===== config.mk =====
export PLATFORM = asap7
export DESIGN_NAME = pll_reset_sequencer
export DESIGN_NICKNAME = d
export VERILOG_FILES = /design/src/rtl/pll_reset_sequencer.sv
export SDC_FILE = /design/constraint.sdc
export NUM_CORES = 1
export LEC_CHECK = 0
export BUFFER_PORTS_ARGS = -buffer_cell BUFx2_ASAP7_75t_R
export CAP_MARGIN = 20
export CORE_ASPECT_RATIO = 1.4
export CORE_UTILIZATION = 59
export CORNER = TC
export CTS_CLUSTER_DIAMETER = 5
export DETAILED_ROUTE_END_ITERATION = 8
export GPL_TIMING_DRIVEN = 0
export PLACE_DENSITY = 0.79
export SYNTH_ARGS = -nofsm -noshare
export SYNTH_HDL_FRONTEND = slang
export SYNTH_SLANG_ARGS = --single-unit

===== constraint.sdc =====
# times in ps, capacitances in fF
create_clock -name clk -period 480 [get_ports clk]
set_clock_uncertainty 20 [all_clocks]
set_input_delay 48 -clock clk [delete_from_list [all_inputs] [get_ports clk]]
set_output_delay 48 -clock clk [all_outputs]
set_load 2 [all_outputs]

===== src/rtl/pll_reset_sequencer.sv =====
// Watches PLL lock and sequences system/peripheral reset release; retries the PLL on lock timeout.
module pll_reset_sequencer #(
  parameter int unsigned STABLE_CYCLES  = 1024,
  parameter int unsigned PERIPH_DELAY   = 256,
  parameter int unsigned LOCK_TIMEOUT   = 1048576,
  parameter int unsigned PLL_RST_CYCLES = 16,
  parameter int unsigned STAT_W         = 8
) (
  input  logic              clk,
  input  logic              rst_n,
  input  logic              pll_locked,
  output logic              pll_rst,
  output logic              sys_reset_n,
  output logic              periph_reset_n,
  output logic              ready,
  output logic [STAT_W-1:0] loss_count,
  output logic [STAT_W-1:0] retry_count
);

  localparam int unsigned MAX_A = (STABLE_CYCLES > PERIPH_DELAY) ? STABLE_CYCLES : PERIPH_DELAY;
  localparam int unsigned MAX_B = (LOCK_TIMEOUT > PLL_RST_CYCLES) ? LOCK_TIMEOUT : PLL_RST_CYCLES;
  localparam int unsigned MAX_P = (MAX_A > MAX_B) ? MAX_A : MAX_B;
  localparam int unsigned CNT_W = $clog2(MAX_P);

  localparam logic [CNT_W-1:0]  STABLE_END = CNT_W'(STABLE_CYCLES - 1);
  localparam logic [CNT_W-1:0]  PERIPH_END = CNT_W'(PERIPH_DELAY - 1);
  localparam logic [CNT_W-1:0]  LOCK_END   = CNT_W'(LOCK_TIMEOUT - 1);
  localparam logic [CNT_W-1:0]  PLLRST_END = CNT_W'(PLL_RST_CYCLES - 1);
  localparam logic [STAT_W-1:0] STAT_MAX   = '1;

  typedef enum logic [2:0] {
    S_WAIT,
    S_STABLE,
    S_SYS,
    S_RUN,
    S_LOST,
    S_PLLRST
  } state_t;

  state_t            state_q, state_d;
  logic [CNT_W-1:0]  cnt_q;
  logic              sync1_q, locked_s;
  logic              pll_rst_d, sys_reset_n_d, periph_reset_n_d, ready_d;
  logic [STAT_W-1:0] loss_d, retry_d;

  // Two-flop synchroniser for the asynchronous PLL lock signal.
  always_ff @(posedge clk or negedge rst_n) begin
    if (!rst_n) begin
      sync1_q  <= 1'b0;
      locked_s <= 1'b0;
    end else begin
      sync1_q  <= pll_locked;
      locked_s <= sync1_q;
    end
  end

  // Next state, next outputs and saturating statistics.
  always_comb begin
    state_d = state_q;
    loss_d  = loss_count;
    retry_d = retry_count;
    case (state_q)
      S_WAIT: begin
        if (locked_s) begin
          state_d = S_STABLE;
        end else if (cnt_q == LOCK_END) begin
          state_d = S_PLLRST;
          if (retry_count != STAT_MAX) retry_d = retry_count + STAT_W'(1);
        end
      end
      S_STABLE: begin
        if (!locked_s) state_d = S_WAIT;
        else if (cnt_q == STABLE_END) state_d = S_SYS;
      end
      S_SYS: begin
        if (!locked_s) state_d = S_LOST;
        else if (cnt_q == PERIPH_END) state_d = S_RUN;
      end
      S_RUN: begin
        if (!locked_s) state_d = S_LOST;
      end
      S_LOST: begin
        state_d = S_WAIT;
      end
      S_PLLRST: begin
        if (cnt_q == PLLRST_END) state_d = S_WAIT;
      end
      default: begin
        state_d = S_WAIT;
      end
    endcase
    if (state_d == S_LOST && state_q != S_LOST && loss_count != STAT_MAX) begin
      loss_d = loss_count + STAT_W'(1);
    end
    pll_rst_d        = (state_d == S_PLLRST);
    sys_reset_n_d    = (state_d == S_SYS) || (state_d == S_RUN);
    periph_reset_n_d = (state_d == S_RUN);
    ready_d          = (state_d == S_RUN);
  end

  // State, shared cycle counter and registered outputs, all on the transition edge.
  always_ff @(posedge clk or negedge rst_n) begin
    if (!rst_n) begin
      state_q        <= S_WAIT;
      cnt_q          <= '0;
      pll_rst        <= 1'b0;
      sys_reset_n    <= 1'b0;
      periph_reset_n <= 1'b0;
      ready          <= 1'b0;
      loss_count     <= '0;
      retry_count    <= '0;
    end else begin
      state_q        <= state_d;
      cnt_q          <= (state_d != state_q) ? '0 : cnt_q + CNT_W'(1);
      pll_rst        <= pll_rst_d;
      sys_reset_n    <= sys_reset_n_d;
      periph_reset_n <= periph_reset_n_d;
      ready          <= ready_d;
      loss_count     <= loss_d;
      retry_count    <= retry_d;
    end
  end

endmodule


### Yosys cells after proc, flatten, opt, wreduce, memory -nomap -nowiden

Index checks and enable logic that the tools add are counted.

| word-level totals | value |
|---|---|
| register bits | 44 |
| input port bits | 3 |
| output and inout port bits | 20 |
| logic and storage cells | 44 |

| operators by class | value |
|---|---|
| $add $sub $neg | 3 |
| eq/ne operators | 16 |
| muxes and demuxes | 10 |
| bitwise logic cells | 1 |
| reductions and logical operators | 5 |

Operator list:

| kind | number |
|---|---|
| 2-to-1 mux 3 bit | 8 |
| adder 20 x 1 -> 20 bit (second input constant) | 1 |
| equality test 20 x 10 -> 1 bit (second input constant) | 1 |
| equality test 20 bit (second input constant) | 1 |
| equality test 20 x 4 -> 1 bit (second input constant) | 1 |
| equality test 20 x 8 -> 1 bit (second input constant) | 1 |
| 2-to-1 mux 20 bit | 1 |
| adder 8 x 1 -> 8 bit (second input constant) | 2 |
| inequality test 8 bit (second input constant) | 2 |
| case mux 3 bit (5 select lines) | 1 |
| equality test 3 x 2 -> 1 bit (second input constant) | 4 |
| equality test 3 bit (second input constant) | 3 |
| AND reduction 4 bit | 1 |
| equality test 3 x 1 -> 1 bit (second input constant) | 1 |
| zero test 3 bit | 1 |
| inequality test 3 bit | 1 |
| inequality test 3 bit (second input constant) | 1 |
| logical AND 1 bit | 2 |
| logical OR 1 bit | 1 |
| inverter 1 bit | 1 |

### Depth between registers and ports, before layout

Gate-level depths: netlist (run 1).

| logic depth | value |
|---|---|
| depth in word-level cells | 7 |
| gate-level depth with buffers | 9 |
| mapped depth without buffers | 6 |

### Worst setup path after synthesis (run 1)

No wires, ideal clock.

| timing | value |
|---|---|
| kind | flip-flop to flip-flop |
| start point | reg cnt_q[0] |
| end point | reg retry_count[7] |
| library setup time | 26.2 ps |
| arrival time | 332.5 ps |
| required time | 433.8 ps |
| path slack | 101.3 ps |
| stages on the path, launching flop included | 9 |
| path buffers | 2 |
| clock period less this slack | 378.7 ps |
| path through | DFFASRHQNx1 OR4x1 BUFx6f OR3x1 BUFx6f OR4x2 OR2x2 OR4x2 NAND2x2 |

| between the ends | value |
|---|---|
| longest elaborated chain between the ends | 2 |

RTL lines:

| what | RTL line | RTL |
|---|---|---|
| start: declaration | 41 | `logic [CNT_W-1:0] cnt_q;` |
| start signal: assignment | 114 | `cnt_q <= (state_d != state_q) ? '0 : cnt_q + CNT_W'(1);` |
| equality test 20 bit | 66 | `end else if (cnt_q == LOCK_END) begin` |
| AND reduction 4 bit (no line) | -- |  |
| end signal: assignment | 120 | `retry_count <= retry_d;` |
| end: declaration | 17 | `output logic [STAT_W-1:0] retry_count` |

No other way between the ends.
A chain may end at the register's enable or synchronous reset.

### Worst setup path after layout (run 1)

Same ends and word-level chain as after synthesis.

==> reports/summary.md, run 1 <==
## Die
- 8.28 um — Die W
- 89.3 um2 — DIE AREA
- 53.7 um2 — area of the core region
- 32 — std cell rows
- 0.607 — initial core utilization
- 10.8 um — overall die height
- 23 — number of top-level pins

## Detailed routing
- 520 um — routed wire length
- 2,141 — vias post-DR
- 44 — first-iteration detailed-routing DRC count
- 0 — Final ANT Viol Nets
- 4 — first-pass detailed-route iteration total
- 1.50 um — WL/cell
- 6.17 — Vias/cell
- 0 — DRC violations left

## Flow run
- 0 — max cap viols

## Global routing
- 0.0761 — total global routing track utilization
- 0.163 — M3 capacity usage during global routing
- 0.0202 — M4 layer usage reported by global route
- 2,017 — number of global-route vias before repair
- 0 — overflow left after global routing
- M3 — global routing's busiest layer
- 0.160 — M2 track utilization from global routing
- 44 — maximum number of pins on one net before global-route repair
- 869 um — global-route wire length before repair

## STA
- 0 — Final Max Slew Viols
- 399 ps — clock period minus worst slack
- 181 ps — transition time at the pin with the least slew margin
- 0 — number of endpoints with negative hold slack in the final report
- 0.433 — Max-Slew Margin vs Limit
- no — unrepaired setup endpoints after global routing
- 0 — number of endpoints failing setup at the final stage
- 2500 MHz — upper clock frequency limit
- 0 ps — TNS Setup
- 4.13 ps — Hold Slack
- 0.832 — part of the cycle the worst path needs

## Yosys
- 43 — number of synthesized register bits
- DFFASRHQNx1_ASAP7_75t_R — cell taking the most area after synthesis
- 208 — number of standard cells after synthesis
- 32.6 um2 — Syn Std Cell Area
- 32 — post-synth cell types
- 0.501 — share of the synthesized area in the top cell type
- 1 — synth warn
- 1.00 — fraction of synthesis flops using an asynchronous set or reset pin
- DFFASRHQNx1_ASAP7_75t_R, INVx1_ASAP7_75t_R, NAND2x1_ASAP7_75t_R — commonest cells in the netlist
- DFFASRHQNx1_ASAP7_75t_R, XNOR2x2_ASAP7_75t_R, NAND2x1_ASAP7_75t_R — cells taking the most area after synthesis
- DFFASRHQNx1_ASAP7_75t_R — count leader, synth
- 0.501 — post-synthesis sequential area ratio
- 0.157 um2 — average size of a mapped cell
- DFFASRHQNx1_ASAP7_75t_R — flip-flop cell with the highest count after synthesis

## Critical path
- 81 ps — setup slack on the worst flop-to-flop path
- flop — type of origin of the critical path
- 2 — crit path buf inv count
- flop — category of the worst setup path capture point
- retry_count[7] — critical path endpoint
- 415 ps — crit path DAT
- simple AND/OR/NAND/NOR gates — cell family with most CP delay
- 496 ps — data required time of the critical path
- OR4x1 -> BUFx6f -> OR3x1 -> BUFx6f -> OR4x2 -> OR2x2 -> OR4x2 -> NAND2x2 — cell chain of the critical path
- DFFASRHQNx1_ASAP7_75t_R — Max stage delay cell, worst path
- cnt_q[0] — start of the worst register-to-register path
- 8 — depth of the most critical reg-to-reg path
- flop to flop — Crit Path Category
- 8 — Critical Path Stages
- 83 ps — maximum cell stage delay along the critical path
- cnt_q[0] — timing startpoint of the critical path
- retry_count[7] — R2R Path End
- 10 — Max Fanout on Critical Path

## Clock network
- 0 — total of cells resized after clock tree synthesis
- 55 ps — source-to-sink clock delay at the later pin of the worst-skew pair
- 43 — TritonCTS Sinks
- 3 — CTS Hold Bufs
- 2 — deepest clock path buffer count
- 37 ps — CTS clock-pin slew for the worst setup and hold paths
- 2 — deepest level of the CTS H-tree
- BUFx2_ASAP7_75t_R — Root Buffer Master
- built — CTS tree
- 0 — Post-CTS Setup Bufs
- 5 — number of buffers inserted during clock tree synthesis

## Placed design
- 0.527 — global placer's final weighted congestion
- 22 — # port buffers
- 336 — placed instance count
- 375 um — Detailed Place HPWL

## Finish
- 0 — Antenna Cells
- 285 — number of nets in the final layout
- 0.721 — final core utilization
- 0.286 — fraction of final layout cells sized beyond drive strength 1
- 18.8% — area added between synthesis and finish
- 347 — Layout Cells excl Fill

## Power
- 3570 nW/um2 — total power divided by cell area
- 28.5 nW — static leakage power
- 0.000870 V — worst ir drop on vdd

## Status
- finished clean — result of the run

## Worst hold path
- primary input to async pin — Hold/Removal Path Class

per-layer routing:
metal | share of wire | vias up | wire length, um
M4 | 0.077 | 21 | 40
M5 | 0.044 | 0 | 23
M1 | - | 828 | -
M7 | 0 | - | 0
M3 | 0.52 | 105 | 272
M6 | 0 | 0 | 0
M2 | 0.35 | 1187 | 183
worst min path at each step:
stage	end	startpoint	depth (start not counted)	slack, ps
finish	cnt_q[2]	rst_n	1	4
global route	cnt_q[2]	rst_n	1	6
CTS	cnt_q[2]	rst_n	1	6
detailed placement	locked_s	sync1_q	1	27
global placement	locked_s	sync1_q	1	27
floorplan	cnt_q[0]	rst_n	0	7
layout by cell type, fill, tap and decap left out, types with 5 or more instances in the layout:
cell type	n
BUFx2_ASAP7_75t_R	37
TIEHIx1_ASAP7_75t_R	43
OR4x1_ASAP7_75t_R	9
DFFASRHQNx1_ASAP7_75t_R	43
XNOR2x2_ASAP7_75t_R	10
OAI21x1_ASAP7_75t_R	10
AND4x1_ASAP7_75t_R	12
OR2x2_ASAP7_75t_R	9
AND2x2_ASAP7_75t_R	5
AND5x1_ASAP7_75t_R	12
INVx1_ASAP7_75t_R	23
XOR2x2_ASAP7_75t_R	6
OR3x1_ASAP7_75t_R	16
NAND2x1_ASAP7_75t_R	17
report_power, final:
part,switching (W),internal [W]
clock,0.0000335,0.0000144
sequential,0.00000455,0.0000657
combinational,0.0000111,0.00000863
cell families after synthesis:
logic type / share of synthesized area
buffers and inverters: 0.0560
other: 0.00134
xor gates and xnor gates: 0.0842
AOI/OAI and AO/OA: 0.0618
DFF: 0.501
and+or+nand+nor: 0.296
final cells by class:
class	count	area [um2]
multi-input combinational	132	14.4
clock buffer	6	0.437
sequential	43	16.3
clock inverter	2	0.146
timing repair buffer	25	1.82
tie	43	1.88
fill	283	15.0
tap	64	1.87
buffer	9	0.816
inverter	23	1.01
stage by stage:
stage                     setup slack, ps  power (W)  instance area, um2
after floorplan                       101  0.0000877                34.4
after global placement               86.6  0.0000915                37.9
after detailed placement             84.9  0.0000916                37.9
after CTS                            82.6   0.000139                38.7
after global routing                 70.4   0.000143                38.7
final                                80.8   0.000138                38.7
sequential cells by signal, indices dropped and copies added (netlist names):
name,flops
sys_reset_n,1
cnt_q,20
locked_s,1
loss_count,8
state_q,2
sync1_q,1
ready,1
pll_rst,1
retry_count,8
No activity file was read; power rests on OpenSTA's default activity.
==> run 2, diff against run 1 <==
CORE_UTILIZATION = 53   (was 59)
PLACE_DENSITY = 0.75   (was 0.79)
clock period = 340 ps   (was 480 ps; I/O delays follow)
==> run 2 against run 1 <==
  * Register-to-register slack got worse by 100 ps
  * Final cell count increased by 12%
  * Combinational power increased by 120%
  * Critical endpoint unchanged
  * Critical path type unchanged
  * Global-route usage decreased by 0.077 points
  * The flow now finishes with violations (negative setup slack)
  * Die area increased by 8.9%
  * Critical path depth decreased by 2
==> reports/summary.md, run 2 (synthesis results as in run 1) <==
## Placed design
- 380 um — Detailed Place HPWL, was 375 um
- 38.0 um2 — instance area after placement, was 37.9 um2
- 0.507 — global placer's final weighted congestion, was 0.527
- 340 — placed instance count, was 336
- 22 — # port buffers, unchanged
- -54.0 ps — worst slack, placed, was 84.9 ps

## STA
- -20.8 ps — min setup slack post-route, was 80.8 ps
- 361 ps — clock period minus worst slack, was 399 ps
- 0 — Final Max Slew Viols, unchanged
- 0.410 — Max-Slew Margin vs Limit, was 0.433
- 0 — number of endpoints with negative hold slack in the final report, unchanged
- 189 ps — transition time at the pin with the least slew margin, was 181 ps
- 2770 MHz — upper clock frequency limit, was 2500 MHz
- 1.06 — part of the cycle the worst path needs, was 0.832
- 25 — number of endpoints failing setup at the final stage, was 0
- 2.07 ps — Hold Slack, was 4.13 ps
- yes — unrepaired setup endpoints after global routing, was no

## Clock network
- 37 ps — CTS clock-pin slew for the worst setup and hold paths, about the same
- built — CTS tree, unchanged
- BUFx2_ASAP7_75t_R — Root Buffer Master, unchanged
- 55 ps — source-to-sink clock delay at the later pin of the worst-skew pair, about the same
- 2 — deepest clock path buffer count, unchanged
- 5 — number of buffers inserted during clock tree synthesis, unchanged
- 43 — TritonCTS Sinks, unchanged
- 2 — deepest level of the CTS H-tree, unchanged

## Die
- 97.2 um2 — DIE AREA, was 89.3 um2
- 8.62 um — Die W, was 8.28 um
- 60.5 um2 — area of the core region, was 53.7 um2
- 0.538 — initial core utilization, was 0.607
- 34 — std cell rows, was 32
- 23 — number of top-level pins, unchanged
- 11.3 um — overall die height, was 10.8 um

## Global routing
- 0 — overflow left after global routing, unchanged
- 44 — maximum number of pins on one net before global-route repair, unchanged
- 2,147 — number of global-route vias before repair, was 2,017
- 957 um — global-route wire length before repair, was 869 um
- 0.0753 — total global routing track utilization, was 0.0761

## Status
- finished with violations — result of the run, was finished clean
- negative setup slack — violated checks

## Finish
- 0 — Antenna Cells, unchanged
- cnt_q: 20 flops, loss_count: 8 flops, retry_count: 8 flops — largest registers ranked by flip-flop count, unchanged
- 0.388 — fraction of final layout cells sized beyond drive strength 1, was 0.286
- 388 — Layout Cells excl Fill, was 347
- 323 — fill cell instance count of the final layout, was 283
- 20 — Largest register FFs, unchanged
- 43.2 um2 — cell area after layout, was 38.7 um2
- 322 — number of nets in the final layout, was 285
- cnt_q — register with the most flip-flops, unchanged
- DFFASRHQNx1_ASAP7_75t_R, TIEHIx1_ASAP7_75t_R, BUFx2_ASAP7_75t_R — most frequent cells in the layout, unchanged
- 32.6% — area added between synthesis and finish, was 18.8%

## Detailed routing
- 49 — first-iteration detailed-routing DRC count, was 44
- 3 — first-pass detailed-route iteration total, was 4
- 595 um — routed wire length, was 520 um
- 0 — Final ANT Viol Nets, unchanged
- 2,389 — vias post-DR, was 2,141
- 6.16 — Vias/cell, was 6.17
- 0 — DRC violations left, unchanged
- 1.53 um — WL/cell, was 1.50 um

## Critical path
- 6 — depth of the most critical reg-to-reg path, was 8
- flop — category of the worst setup path capture point, unchanged
- flop — type of origin of the critical path, unchanged
- DFFASRHQNx1_ASAP7_75t_R — Max stage delay cell, worst path, unchanged
- flop to flop — Crit Path Category, unchanged
- 76 ps — maximum cell stage delay along the critical path, was 83 ps
- 6 — Max Fanout on Critical Path, was 10
- 376 ps — crit path DAT, was 415 ps
- OR4x1 -> OR4x1 -> OR4x2 -> OR2x2 -> OR4x2 -> NAND2x2 — cell chain of the critical path, was OR4x1 -> BUFx6f -> OR3x1 -> BUFx6f -> OR4x2 -> OR2x2 -> OR4x2 -> NAND2x2
- 355 ps — data required time of the critical path, was 496 ps

## Power
- 0.00155 V — worst ir drop on vdd, was 0.000870 V
- 37.8 nW — static leakage power, was 28.5 nW
- 5060 nW/um2 — total power divided by cell area, was 3570 nW/um2

## Flow run
- 0 — max cap viols, unchanged

## Worst hold path
- primary input to async pin — Hold/Removal Path Class, unchanged

## run 2: area by class of cell
class | instances | area, um2 | share of cell area
buffer | 8 | 0.948 | 0.0220
clock buffer | 8 | 0.714 | 0.0166
inverter | 23 | 1.01 | 0.0233
multi-input combinational | 132 | 14.9 | 0.346
sequential | 43 | 16.3 | 0.378
tap | 68 | 1.98 | 0.0459
tie | 43 | 1.88 | 0.0436
timing repair buffer | 63 | 5.39 | 0.125
## run 2: routing by layer
metal	vias to the layer above	global-route usage	routed length [um]
M7	-	0	0
M2	1331	0.158	208
M6	0	0	0
M4	20	0.0192	47
M5	0	0.0218	17
M1	900	-	-
M3	138	0.167	322
## run 2: power by group
| part | leakage (nW) | switching, W | internal, W | total (W) |
|---|---|---|---|---|
| Sequential | 6.20 | 0.00000345 | 0.0000928 | 0.0000962 |
| Clock | 0.784 | 0.0000462 | 0.0000330 | 0.0000792 |
| Combinational | 30.8 | 0.0000218 | 0.0000212 | 0.0000430 |
| Total | 37.8 | 0.0000714 | 0.000147 | 0.000218 |
## run 2: through the flow
stage	TNS, ps	util	power [W]
finish	-281	0.714	0.000218
global route	-367	0.714	0.000224
floorplan	-126	-	0.000124
global placement	-591	0.628	0.000129
CTS	-462	0.674	0.000216
detailed placement	-602	0.628	0.000130
## run 2: what timing repair did
item | 4_1_cts | 5_1_grt
hold buffers | 4 | 0
pin swaps | 7 | 12
gates resized for setup | 6 | 16
gates cloned | 1 | 1
endpoints found under the setup margin | 27 | 27
setup buffers | 17 | 18
hold endpoints to repair | 44 | 0
## run 2: path summary, 6_finish.rpt
| path | slack, ps | endpoint | startpoint |
|---|---|---|---|
| min in group clk | 7 | sync1_q | pll_locked |
| max reg2reg | -21 | retry_count[7] | cnt_q[12] |
| min | 2 | loss_count[3] | rst_n |
| max in group asynchronous | 254 | cnt_q[12] | rst_n |
| max | -21 | retry_count[7] | cnt_q[12] |
| min reg2reg | 21 | locked_s | sync1_q |
## run 2: critical path, delay by kind of cell (launching register included)
kind | cells | cell delay, ps
simple gates | 6 | 245
flops | 1 | 76
==> run 3, diff against run 2 <==
MAX_ROUTING_LAYER = M5   (was unset)
==> run 3 against run 2 <==
  * The flow still finishes with violations (negative setup slack)
  * Via count fell by 1.6%
  * Clock-buffer cell count did not move
  * Sequential share of layout area up 0.21 points
  * Total power about the same
  * First-iteration DRC count decreased by 4.1%
  * Flip-flop and latch count is the same
  * Clock power about the same
  * Critical path depth stayed put
  * Maximum frequency increased by 0.16%
  * Utilization fell by 0.39 points
  * Highest routed layer unchanged
==> reports/summary.md, run 3 (synthesis results as in run 1) <==
## Critical path
- retry_count[7] — critical path endpoint, unchanged
- 0 — crit path buf inv count, unchanged
- flop to flop — Crit Path Category, unchanged
- retry_count[7] — R2R Path End, unchanged
- 6 — depth of the most critical reg-to-reg path, unchanged
- 375 ps — crit path DAT, was 376 ps
- -20 ps — setup slack on the worst flop-to-flop path, was -21 ps
- 77 ps — maximum cell stage delay along the critical path, was 76 ps
- flop — type of origin of the critical path, unchanged
- cnt_q[12] — timing startpoint of the critical path, unchanged
- flop — category of the worst setup path capture point, unchanged
- OR4x1 -> OR4x1 -> OR4x2 -> OR2x2 -> OR4x2 -> NAND2x2 — cell chain of the critical path, unchanged
- 355 ps — data required time of the critical path, about the same
- cnt_q[12] — start of the worst register-to-register path, unchanged
- simple AND/OR/NAND/NOR gates — cell family with most CP delay, unchanged
- 6 — Max Fanout on Critical Path, unchanged
- 6 — Critical Path Stages, unchanged
- DFFASRHQNx1_ASAP7_75t_R — Max stage delay cell, worst path, unchanged

## Global routing
- 0 — overflow left after global routing, unchanged
- 44 — maximum number of pins on one net before global-route repair, unchanged
- 2,149 — number of global-route vias before repair, was 2,147
- 0.0983 — total global routing track utilization, was 0.0753
- 957 um — global-route wire length before repair, unchanged

## Detailed routing
- 1.53 um — WL/cell, about the same
- 2 — first-pass detailed-route iteration total, was 3
- 47 — first-iteration detailed-routing DRC count, was 49
- 593 um — routed wire length, was 595 um
- 6.06 — Vias/cell, was 6.16
- 44 um — WL M4, was 47 um
- 208 um — length of routed wiring on M2, unchanged
- 2,350 — vias post-DR, was 2,389
- 0 — Final ANT Viol Nets, unchanged
- 0 — DRC violations left, unchanged
- 322 um — DR WL M3, unchanged

## STA
- 0 — number of endpoints with negative hold slack in the final report, unchanged
- 0.419 — Max-Slew Margin vs Limit, was 0.410
- 25 — number of endpoints failing setup at the final stage, unchanged
- 186 ps — transition time at the pin with the least slew margin, was 189 ps
- 360 ps — clock period minus worst slack, was 361 ps
- 2780 MHz — upper clock frequency limit, was 2770 MHz
- -20.2 ps — min setup slack post-route, was -20.8 ps
- 0 — Final Max Slew Viols, unchanged
- yes — unrepaired setup endpoints after global routing, unchanged
- 1.06 — part of the cycle the worst path needs, about the same

## Finish
- DFFASRHQNx1_ASAP7_75t_R, TIEHIx1_ASAP7_75t_R, BUFx2_ASAP7_75t_R — most frequent cells in the layout, unchanged
- 14.8 um2 — total area of multi-input combinational cells, was 14.9 um2
- cnt_q — register with the most flip-flops, unchanged
- 0.710 — final core utilization, was 0.714
- cnt_q: 20 flops, loss_count: 8 flops, retry_count: 8 flops — largest registers ranked by flip-flop count, unchanged
- 0.384 — fraction of final layout cells sized beyond drive strength 1, was 0.388
- 20 — Largest register FFs, unchanged
- 322 — fill cell instance count of the final layout, was 323
- 16.3 um2 — area taken by flip-flops and latches, unchanged
- 322 — number of nets in the final layout, unchanged
- 31.8% — area added between synthesis and finish, was 32.6%
- 0 — Antenna Cells, unchanged

## Power
- 0.000218 W — final total power, about the same
- 0.196 — combinational share of power, was 0.197
- 0.0000713 W — Sw Pwr, was 0.0000714 W
- 0.364 — clock power share, was 0.363
- 0.441 — fraction of power consumed by sequential logic, about the same
- 0.00153 V — worst ir drop on vdd, was 0.00155 V
- 0.000147 W — cell-internal power, about the same
- 5090 nW/um2 — total power divided by cell area, was 5060 nW/um2
- 37.5 nW — static leakage power, was 37.8 nW
- 0.327 — proportion of total power due to net switching, about the same

## Clock network
- 43 — TritonCTS Sinks, unchanged
- 5 — number of buffers inserted during clock tree synthesis, unchanged
- 37 ps — CTS clock-pin slew for the worst setup and hold paths, about the same
- 2 — deepest clock path buffer count, unchanged
- 2 — deepest level of the CTS H-tree, unchanged
- 55 ps — source-to-sink clock delay at the later pin of the worst-skew pair, about the same
- BUFx2_ASAP7_75t_R — Root Buffer Master, unchanged
- built — CTS tree, unchanged

## Placed design
- 22 — # port buffers, unchanged
- 0.547 — global placer's final weighted congestion, was 0.507
- 380 um — Detailed Place HPWL, unchanged

## Die
- 11.3 um — overall die height, unchanged
- 8.62 um — Die W, unchanged
- 0.538 — initial core utilization, unchanged
- 60.5 um2 — area of the core region, unchanged
- 97.2 um2 — DIE AREA, unchanged
- 34 — std cell rows, unchanged
- 23 — number of top-level pins, unchanged

## Status
- negative setup slack — violated checks, unchanged
- finished with violations — result of the run, unchanged

## Flow run
- 0 — max cap viols, unchanged

## Worst hold path
- primary input to async pin — Hold/Removal Path Class, unchanged

-- run 3: area by class of cell --
cell class	count	area share
sequential	43	0.380
multi-input combinational	132	0.344
timing repair buffer	63	0.126
tap	68	0.0462
tie	43	0.0438
inverter	23	0.0234
buffer	8	0.0207
clock buffer	8	0.0166
-- run 3: worst reg2reg max path: cells and delay by family (launching register included) --
| family | cells | stage delay (ps) |
|---|---|---|
| flops | 1 | 77 |
| simple gates | 6 | 245 |
-- run 3: what timing repair did --
item | CTS | global route
gates cloned | 1 | 1
hold buffers | 4 | 0
setup buffers | 17 | 18
pin swaps | 7 | 11
gates resized for setup | 6 | 14
endpoints found under the hold margin | 44 | 0
endpoints found under the setup margin | 27 | 28
-- run 3: worst min path at each step --
| stage | startpoint | end | slack (ps) | cells after the start |
|---|---|---|---|---|
| after global placement | pll_locked | sync1_q | 20 | 1 |
| after global routing | pll_locked | sync1_q | 3 | 4 |
| after detailed placement | pll_locked | sync1_q | 20 | 1 |
| after floorplan | rst_n | cnt_q[0] | -7 | 0 |
| after CTS | pll_locked | sync1_q | 4 | 4 |
| final | rst_n | loss_count[3] | 5 | 2 |
-- run 3: power by group through the flow --
stage | clock network, W | logic (W) | registers [W]
after floorplan | 0 | 0.0000221 | 0.000102
after global placement | 0 | 0.0000270 | 0.000102
after detailed placement | 0 | 0.0000271 | 0.000103
after CTS | 0.0000800 | 0.0000399 | 0.0000960
after global routing | 0.0000834 | 0.0000443 | 0.0000963
final | 0.0000794 | 0.0000427 | 0.0000962
-- run 3: per-layer routing --
layer / GRT usage / share of wire / vias up
M1: - / - / 900
M2: 0.157 / 0.35 / 1302
M3: 0.167 / 0.54 / 126
M4: 0.0192 / 0.074 / 22
M5: 0.0223 / 0.030 / 0
M6: - / 0 / 0
M7: - / 0 / -
-- run 3: stage by stage --
step | worst slack (ps) | cells | TNS, ps | hold slack (ps) | instance area [um2]
6_report | -20.2 | 388 | -246 | 5.35 | 42.9
5_1_grt | -23.5 | 388 | -360 | 3.01 | 42.9
4_1_cts | -24.8 | 370 | -463 | 3.56 | 40.8
3_5_place_dp | -54.1 | 340 | -603 | 20.5 | 38.0
3_3_place_gp | -51.7 | 340 | -592 | 20.3 | 38.0
2_1_floorplan | -36.7 | 250 | -126 | -7.16 | 34.4
